--- config.mk ---
export PLATFORM = ihp-sg13g2
export DESIGN_NAME = sd_cmd_sniffer
export DESIGN_NICKNAME = d
export VERILOG_FILES = /design/src/rtl/sd_cmd_sniffer.sv
export SDC_FILE = /design/constraint.sdc
export NUM_CORES = 2
export LEC_CHECK = 0
export BUFFER_PORTS_ARGS = -buffer_cell sg13g2_buf_2
export CORE_MARGIN = 35
export CORE_UTILIZATION = 66
export CTS_CLUSTER_SIZE = 5
export DETAILED_ROUTE_END_ITERATION = 16
export PLACE_DENSITY = 0.93
export SYNTH_ARGS = -nofsm -noshare
export SYNTH_HDL_FRONTEND = slang
export SYNTH_SLANG_ARGS = --single-unit
--- constraint.sdc ---
create_clock -name clk -period 2.6 [get_ports clk]
set_input_delay 0.78 -clock clk [delete_from_list [all_inputs] [get_ports clk]]
set_output_delay 0.78 -clock clk [all_outputs]
set_load 0.03 [all_outputs]
--- src/rtl/sd_cmd_sniffer.sv ---
`default_nettype none
// ============================================================================
// sd_cmd_sniffer : passive SD CMD-line frame capture, CRC7 check, show-ahead FIFO
// Rev 1.0
// ============================================================================
module sd_cmd_sniffer #(
  parameter int FIFO_DEPTH = 16,
  parameter int LONG_EN    = 1,
  parameter int CRC_DROP   = 0,
  parameter int TIMEOUT    = 1024
) (
  input  logic         clk,
  input  logic         rst_n,
  input  logic         sdclk,
  input  logic         sdcmd,
  input  logic         arm_long,
  input  logic         cnt_clr,
  output logic         out_valid,
  input  logic         out_ready,
  output logic [135:0] out_frame,
  output logic         out_long,
  output logic         out_crc_ok,
  output logic [15:0]  drop_cnt,
  output logic [15:0]  err_cnt
);

  localparam int AW = $clog2(FIFO_DEPTH);
  localparam int TW = $clog2(TIMEOUT + 1);

  typedef enum logic [1:0] {IDLE = 2'd0, BODY = 2'd1, DONE = 2'd2} state_t;

  state_t         state, state_nxt;
  logic [1:0]     sclk_sync, scmd_sync;
  logic           sclk_prev;
  logic           strobe, bit_in;
  logic [135:0]   shreg;
  logic [7:0]     bit_cnt, bit_cnt_nxt, frame_len;
  logic           is_long, long_sel, arm;
  logic [6:0]     crc_s, crc_l;
  logic [TW-1:0]  to_cnt;
  logic           start_frame, shift_en, abort, frame_end;
  logic           crc_ok, push_req, push, pop, drop_inc, err_inc;
  logic [135:0]   push_data;
  logic [AW:0]    wr_ptr, rd_ptr;
  logic           empty, full;
  logic [137:0]   mem [FIFO_DEPTH];
  logic [137:0]   head;

  function automatic logic [6:0] crc7_step(input logic [6:0] c, input logic b);
    logic fb;
    fb = b ^ c[6];
    return {c[5:3], c[2] ^ fb, c[1:0], fb};
  endfunction

  always_ff @(posedge clk or negedge rst_n) begin
    if (!rst_n) begin
      sclk_sync <= 2'b00;
      scmd_sync <= 2'b11;
      sclk_prev <= 1'b0;
    end else begin
      sclk_sync <= {sclk_sync[0], sdclk};
      scmd_sync <= {scmd_sync[0], sdcmd};
      sclk_prev <= sclk_sync[1];
    end
  end

  assign strobe = sclk_sync[1] & ~sclk_prev;
  assign bit_in = scmd_sync[1];

  // Length is decided on the transmission bit (bit_cnt==1); afterwards it is held.
  assign long_sel    = (bit_cnt == 8'd1) ? ((LONG_EN != 0) && arm && !bit_in) : is_long;
  assign frame_len   = long_sel ? 8'd136 : 8'd48;
  assign bit_cnt_nxt = bit_cnt + 8'd1;

  always_ff @(posedge clk or negedge rst_n) begin
    if (!rst_n) state <= IDLE;
    else        state <= state_nxt;
  end

  always_comb begin
    state_nxt   = state;
    start_frame = 1'b0;
    shift_en    = 1'b0;
    abort       = 1'b0;
    frame_end   = 1'b0;
    case (state)
      IDLE: begin
        if (strobe && !bit_in) begin
          start_frame = 1'b1;
          state_nxt   = BODY;
        end
      end
      BODY: begin
        if (strobe) begin
          shift_en = 1'b1;
          if (bit_cnt_nxt == frame_len) state_nxt = DONE;
        end else if (to_cnt == TW'(TIMEOUT - 1)) begin
          abort     = 1'b1;
          state_nxt = IDLE;
        end
      end
      DONE: begin
        frame_end = 1'b1;
        state_nxt = IDLE;
      end
      default: state_nxt = IDLE;
    endcase
  end

  // Two running CRCs: short frames cover arrival bits 0..39, R2 covers 8..127.
  always_ff @(posedge clk or negedge rst_n) begin
    if (!rst_n) begin
      shreg   <= '0;
      bit_cnt <= '0;
      is_long <= 1'b0;
      crc_s   <= '0;
      crc_l   <= '0;
      to_cnt  <= '0;
    end else if (start_frame) begin
      shreg   <= {shreg[134:0], bit_in};
      bit_cnt <= 8'd1;
      is_long <= 1'b0;
      crc_s   <= crc7_step(7'd0, bit_in);
      crc_l   <= '0;
      to_cnt  <= '0;
    end else if (shift_en) begin
      shreg   <= {shreg[134:0], bit_in};
      bit_cnt <= bit_cnt_nxt;
      is_long <= long_sel;
      if (bit_cnt < 8'd40) crc_s <= crc7_step(crc_s, bit_in);
      if (bit_cnt >= 8'd8 && bit_cnt < 8'd128) crc_l <= crc7_step(crc_l, bit_in);
      to_cnt  <= '0;
    end else if (state == BODY) begin
      to_cnt  <= to_cnt + 1'b1;
    end
  end

  always_ff @(posedge clk or negedge rst_n) begin
    if (!rst_n)                                      arm <= 1'b0;
    else if (arm_long)                               arm <= 1'b1;
    else if (shift_en && bit_cnt == 8'd1 && !bit_in) arm <= 1'b0;
  end

  assign crc_ok    = ((is_long ? crc_l : crc_s) == shreg[7:1]);
  assign push_req  = frame_end && shreg[0] && (crc_ok || (CRC_DROP == 0));
  assign err_inc   = abort || (frame_end && (!shreg[0] || (!crc_ok && (CRC_DROP != 0))));
  assign push_data = is_long ? shreg : {88'd0, shreg[47:0]};

  assign empty    = (wr_ptr == rd_ptr);
  assign full     = (wr_ptr[AW-1:0] == rd_ptr[AW-1:0]) && (wr_ptr[AW] != rd_ptr[AW]);
  assign pop      = !empty && out_ready;
  assign push     = push_req && (!full || pop);
  assign drop_inc = push_req && full && !pop;

  always_ff @(posedge clk or negedge rst_n) begin
    if (!rst_n) begin
      wr_ptr <= '0;
      rd_ptr <= '0;
    end else begin
      if (push) wr_ptr <= wr_ptr + 1'b1;
      if (pop)  rd_ptr <= rd_ptr + 1'b1;
    end
  end

  always_ff @(posedge clk) begin
    if (push) mem[wr_ptr[AW-1:0]] <= {is_long, crc_ok, push_data};
  end

  // Outputs are gated so that an empty FIFO presents all zeros.
  assign head       = mem[rd_ptr[AW-1:0]];
  assign out_valid  = !empty;
  assign out_frame  = empty ? 136'd0 : head[135:0];
  assign out_long   = !empty && head[137];
  assign out_crc_ok = !empty && head[136];

  always_ff @(posedge clk or negedge rst_n) begin
    if (!rst_n) begin
      drop_cnt <= '0;
      err_cnt  <= '0;
    end else begin
      if (cnt_clr)                            drop_cnt <= '0;
      else if (drop_inc && drop_cnt != 16'hFFFF) drop_cnt <= drop_cnt + 16'd1;
      if (cnt_clr)                            err_cnt  <= '0;
      else if (err_inc && err_cnt != 16'hFFFF)   err_cnt  <= err_cnt + 16'd1;
    end
  end

endmodule
`default_nettype wire

=== Word level (Yosys, flattened, before mapping) ===
Memories as Yosys holds them, arrays and structs flattened.
Cells that the tools add are included.

* $add $sub $neg: 6
* $mul: 0
* Divide/modulo/power cells: 0
* $lt $le $gt $ge: 3
* Equality and inequality tests: 14
* Shifts and indexed selects: 0
* Multiplexer cells: 41
* Bitwise gates (word level): 6
* Reductions and logical operators: 34

{| class="wikitable"
|+ Operators by type and width
! cell !! number
|-
| $mux 136 || 4
|-
| $mux 16 || 4
|-
| $mux 7 || 7
|-
| $mux 11 || 3
|-
| $add 16x1->16 const B || 2
|-
| $ne 16x16->1 const B || 2
|-
| $mux 8 || 3
|-
| $logic_and 1x1->1 || 16
|-
| $mux 1 || 15
|-
| $reduce_bool 2->1 || 6
|-
| $add 11x1->11 const B || 1
|-
| $eq 11x10->1 const B || 1
|-
| $add 5x1->5 const B || 2
|-
| $add 8x1->8 const B || 1
|-
| $eq 8x1->1 const B || 1
|-
| $eq 8x8->1 || 1
|-
| $ge 8x4->1 const B || 1
|-
| $lt 8x6->1 const B || 1
|-
| $lt 8x8->1 const B || 1
|-
| $mux 2 || 4
|-
| $eq 7x7->1 || 1
|-
| $ne 3x3->1 const B || 2
|-
| $eq 5x5->1 || 1
|-
| $logic_not 1->1 || 5
|-
| other kinds (14) || 19
|}

* Flip-flop bits (word level): 220
* Bits in latches: 0
* Memory bits (writable): 2208
* Memory bits (read-only): 0
* Input port bits: 7
* Memories kept: 1

{| class="wikitable"
|+ Memories
! memory !! depth !! width !! rd ports !! clocked after memory_dff !! write ports !! RTL line !! source
|-
| mem || 16 || 138 || 1 || 0 || 1 || 46 || <nowiki>logic [137:0] mem [FIFO_DEPTH];</nowiki>
|}

=== Longest topological paths before layout ===
* Word-level depth: 8
* Gate-level depth with buffers: 11
* Mapped depth without buffers: 6

=== Worst setup path before layout ===
Ideal clock, no wire load.

* Path kind: flip-flop to output port
* Start point: register rd_ptr[0]
* End point: output port out_frame[10]
* Arrival time: 1315 ps
* Path slack: 505 ps
* Cell stages (with the launch flop): 7
* Buffers on the path: 3
* Path through: dfrbpq_1 -> buf_8 -> buf_4 -> buf_1 -> mux4_1 -> mux4_1 -> and2_1

* Longest elaborated chain between the ends: 2
* Elaborated cells between the ends (all ways): 3
* Those cells by class: eq/ne: 1; mux: 1; memory: 1

{| class="wikitable"
|+ Ends and longest elaborated chain
! what !! RTL line !! source
|-
| start, declared || 44 || <nowiki>logic [AW:0] wr_ptr, rd_ptr;</nowiki>
|-
| start signal, assigned || 161 || <nowiki>if (pop) rd_ptr <= rd_ptr + 1'b1;</nowiki>
|-
| $mem_v2 16x138 / $eq 5x5->1 (equally long branches) || - ||
|-
| $mux 136 * || 172 || <nowiki>assign out_frame = empty ? 136'd0 : head[135:0];</nowiki>
|-
| end, declared || 20 || <nowiki>output logic [135:0] out_frame,</nowiki>
|}

Every way passes the cells marked *; elsewhere a longest branch is shown, timed or not.

=== Worst setup path after layout ===
* Start point: register rd_ptr[0]
* End point: output port out_frame[72]

Same word-level chain as after synthesis.

==> out/metrics.cfg <==
[outcome]
outcome=finished, violations left
failed_checks=fanout limit, setup timing

[timing]
max_freq_mhz=352
fin_hold_ws_ns=0.188
period_share_pct=109
drv_fanout=1
fin_tns_setup_ns=-18.18
max_slew_margin_pct=79.1
rsz0062_at_grt=yes
setup_ws_ns=-0.244
skew_ns=0.0226
final.min_clock_period_ns=2.84
hold_viol_final=0
final_max_slew_viol_count=0
setup_viol=144
worst_slew_pin_slew_ns=0.525

[placement]
dp_hpwl_um=317000
place.gp.congestion=0.470
portBuffers=177
dpl-instance-area_um2=222000

[cts]
cts_tree=built
clk_root_buffer_cell=buf_16
htree_levels=7
cts_sinks=2428
cts.reportedPaths.clkPinSlew_ns=0.02
cts.path.max_buffers=4
cts-buffers-inserted=631
hold_buffers=0
worst_skew_pair.late_latency_ns=0.51

[floorplanning]
fp-row-count=147
start_util_pct=66.4
n_tap_cell=0
die_area_um2=395000
ios=178
die_w_um=629
die_h_um=629
core_region_area_um2=310000

[setup_path]
worstPathMaxFanout=8
worstPathRequired_ns=1.82
startpoint=rd_ptr[0]
startpoint_type=register
worstPathArrival_ns=2.06
r2r-start=rd_ptr[0]
critical_path_class=register to primary output
cp-end-kind=primary output

[global_routing]
grt_use_total_pct=21.2
antenna_found_initial=0
grt_max_degree=17
grt_pass1_vias=94900
grt_first_pass_wirelength_um=939000
grt-ovfl-total=0

[pwr]
power_density_nw_per_um2=496
p_leak_nw=6080
peakVddDrop_v=0.0171
total_power_mw=129

[cells_and_area]
nNetsFinal=12100
finish.utilization_pct=83.6
insertedDiodeCount=0
syn2layout_area_growth_pct=25.8
drive_gt1_share_pct=12.8
design_area_um2=259000

[logic_synthesis]
yosysWarnings=1
avgSynthCellArea_um2=24.1
ys_ff_latch=2428
synthDistinctLibCells=36
synth_area_um2=206000
seq_area_frac_synth_pct=57.7
syn_inst=8557

[routing]
drt_iter0_markers=17000
via_per_inst=8.70
wl_per_cell_um=61.1
first_pass_iters=7
num_vias=105000
wl_um=739000
drc=0
postRouteAntennaNets=0

[job]
maxCapViolCount=0

[min_path]
hold_path_class=register to register
hp-start=scmd_sync[0]

what timing repair did:
action	CTS	global route
hold endpoints to repair	0	0
setup buffers	66	48
cloned	0	0
gates resized for setup	727	141
pin swaps	72	16
setup endpoints to repair	139	586
critical path, cell delays in order, from the launching register on:
cell,delay (ns)
dfrbpq_2,0.23
buf_16,0.11
buf_16,0.08
buf_16,0.08
buf_16,0.08
buf_16,0.08
mux4_1,0.28
mux4_1,0.36
and2_1,0.16
buf_8,0.09
worst paths after layout:
path                       slack (ns)            end  cells past startpoint
setup / recovery                -0.24  out_frame[72]                      9
hold / removal                   0.19   scmd_sync[1]                      0
setup reg to reg                -0.06   mem[11][131]                     14
hold reg to reg                  0.19   scmd_sync[1]                      0
max in group asynchronous        1.12      shreg[20]                      4
min in group asynchronous        0.93     shreg[130]                      2
per-stage QoR:
stage	worst slack, ns	cells
5_1_grt	-0.456	12100
4_1_cts	-0.261	12100
6_report	-0.244	12100
3_3_place_gp	0.180	11300
2_1_floorplan	0.505	10800
3_5_place_dp	0.101	11300
synthesized netlist by cell type, drive strengths merged:
| library cell | instances | area [µm²] |
|---|---|---|
| nand4 | 17 | 185 |
| dfrbpq | 2428 | 119000 |
| buf | 1020 | 14900 |
| a21oi | 35 | 318 |
| nor4 | 13 | 174 |
| or4 | 3 | 43.5 |
| a21o | 3 | 38.1 |
| nand2b | 22 | 200 |
| mux4 | 690 | 26300 |
| or3 | 11 | 140 |
| and3 | 7 | 88.9 |
| nand3 | 29 | 263 |
| a221oi | 2 | 29.0 |
| tiehi | 1 | 7.26 |
| and2 | 151 | 1370 |
| mux2 | 922 | 16700 |
| nand3b | 6 | 76.2 |
| xor2 | 9 | 131 |
| nor2 | 37 | 269 |
| inv | 34 | 187 |
| nor3 | 34 | 316 |
| nor2b | 12 | 109 |
| xnor2 | 22 | 319 |
| nand2 | 1546 | 11200 |
| o21ai | 1489 | 13500 |
| and4 | 7 | 102 |
| a22oi | 2 | 21.7 |
| or2 | 5 | 45.4 |
sequential cells by signal, summed over array words and instances, names as in the netlist, 2 cells and up:
register / cells
crc_s: 7
mem: 2208
wr_ptr: 5
bit_cnt: 8
drop_cnt: 16
to_cnt: 11
shreg: 136
scmd_sync: 2
err_cnt: 16
rd_ptr: 5
crc_l: 7
state: 2
sclk_sync: 2
layer usage:
metal	GRT usage, %	vias to the layer above	wire length, µm
Metal1	-	37800	-
Metal3	24.9	15500	241000
Metal4	9.93	724	187000
Metal2	53.6	51200	308000
Metal5	0.0414	-	4050
layout make-up:
class                      instances  area, µm²
multi-input combinational       5074      72100
clock inverter                     1       7.26
clock buffer                     657      29800
timing repair buffer            1693      22200
sequential                      2428     119000
tie                             2208      16000
inverter                          34        200
fill                            7373      50900
placed cells by master (no fill, tap or decap), drive strengths merged, types with 13 or more instances in the layout:
cell type	netlist	final
a21oi	35	35
and2	151	151
buf	1020	2350
dfrbpq	2428	2428
inv	34	35
mux2	922	922
mux4	690	690
nand2	1546	1546
nand2b	22	22
nand3	29	29
nand4	17	17
nor2	37	37
nor3	34	34
nor4	13	13
o21ai	1489	1489
tiehi	1	2208
xnor2	22	22
power breakdown:
part	total (mW)	switching, mW	internal [mW]
Combinational	23.6	8.37	15.3
Clock	53.8	17.2	36.7
Sequential	51.2	0.280	50.9
logic make-up after synthesis:
group / synth area share [%]
DFF: 57.7
buffers and inverters: 7.33
AOI/OAI and AO/OA: 6.75
xor gates and xnor gates: 0.218
other: 0.00352
muxes: 20.9
and+or+nand+nor: 7.09
Power figures use the tool's default switching activity.
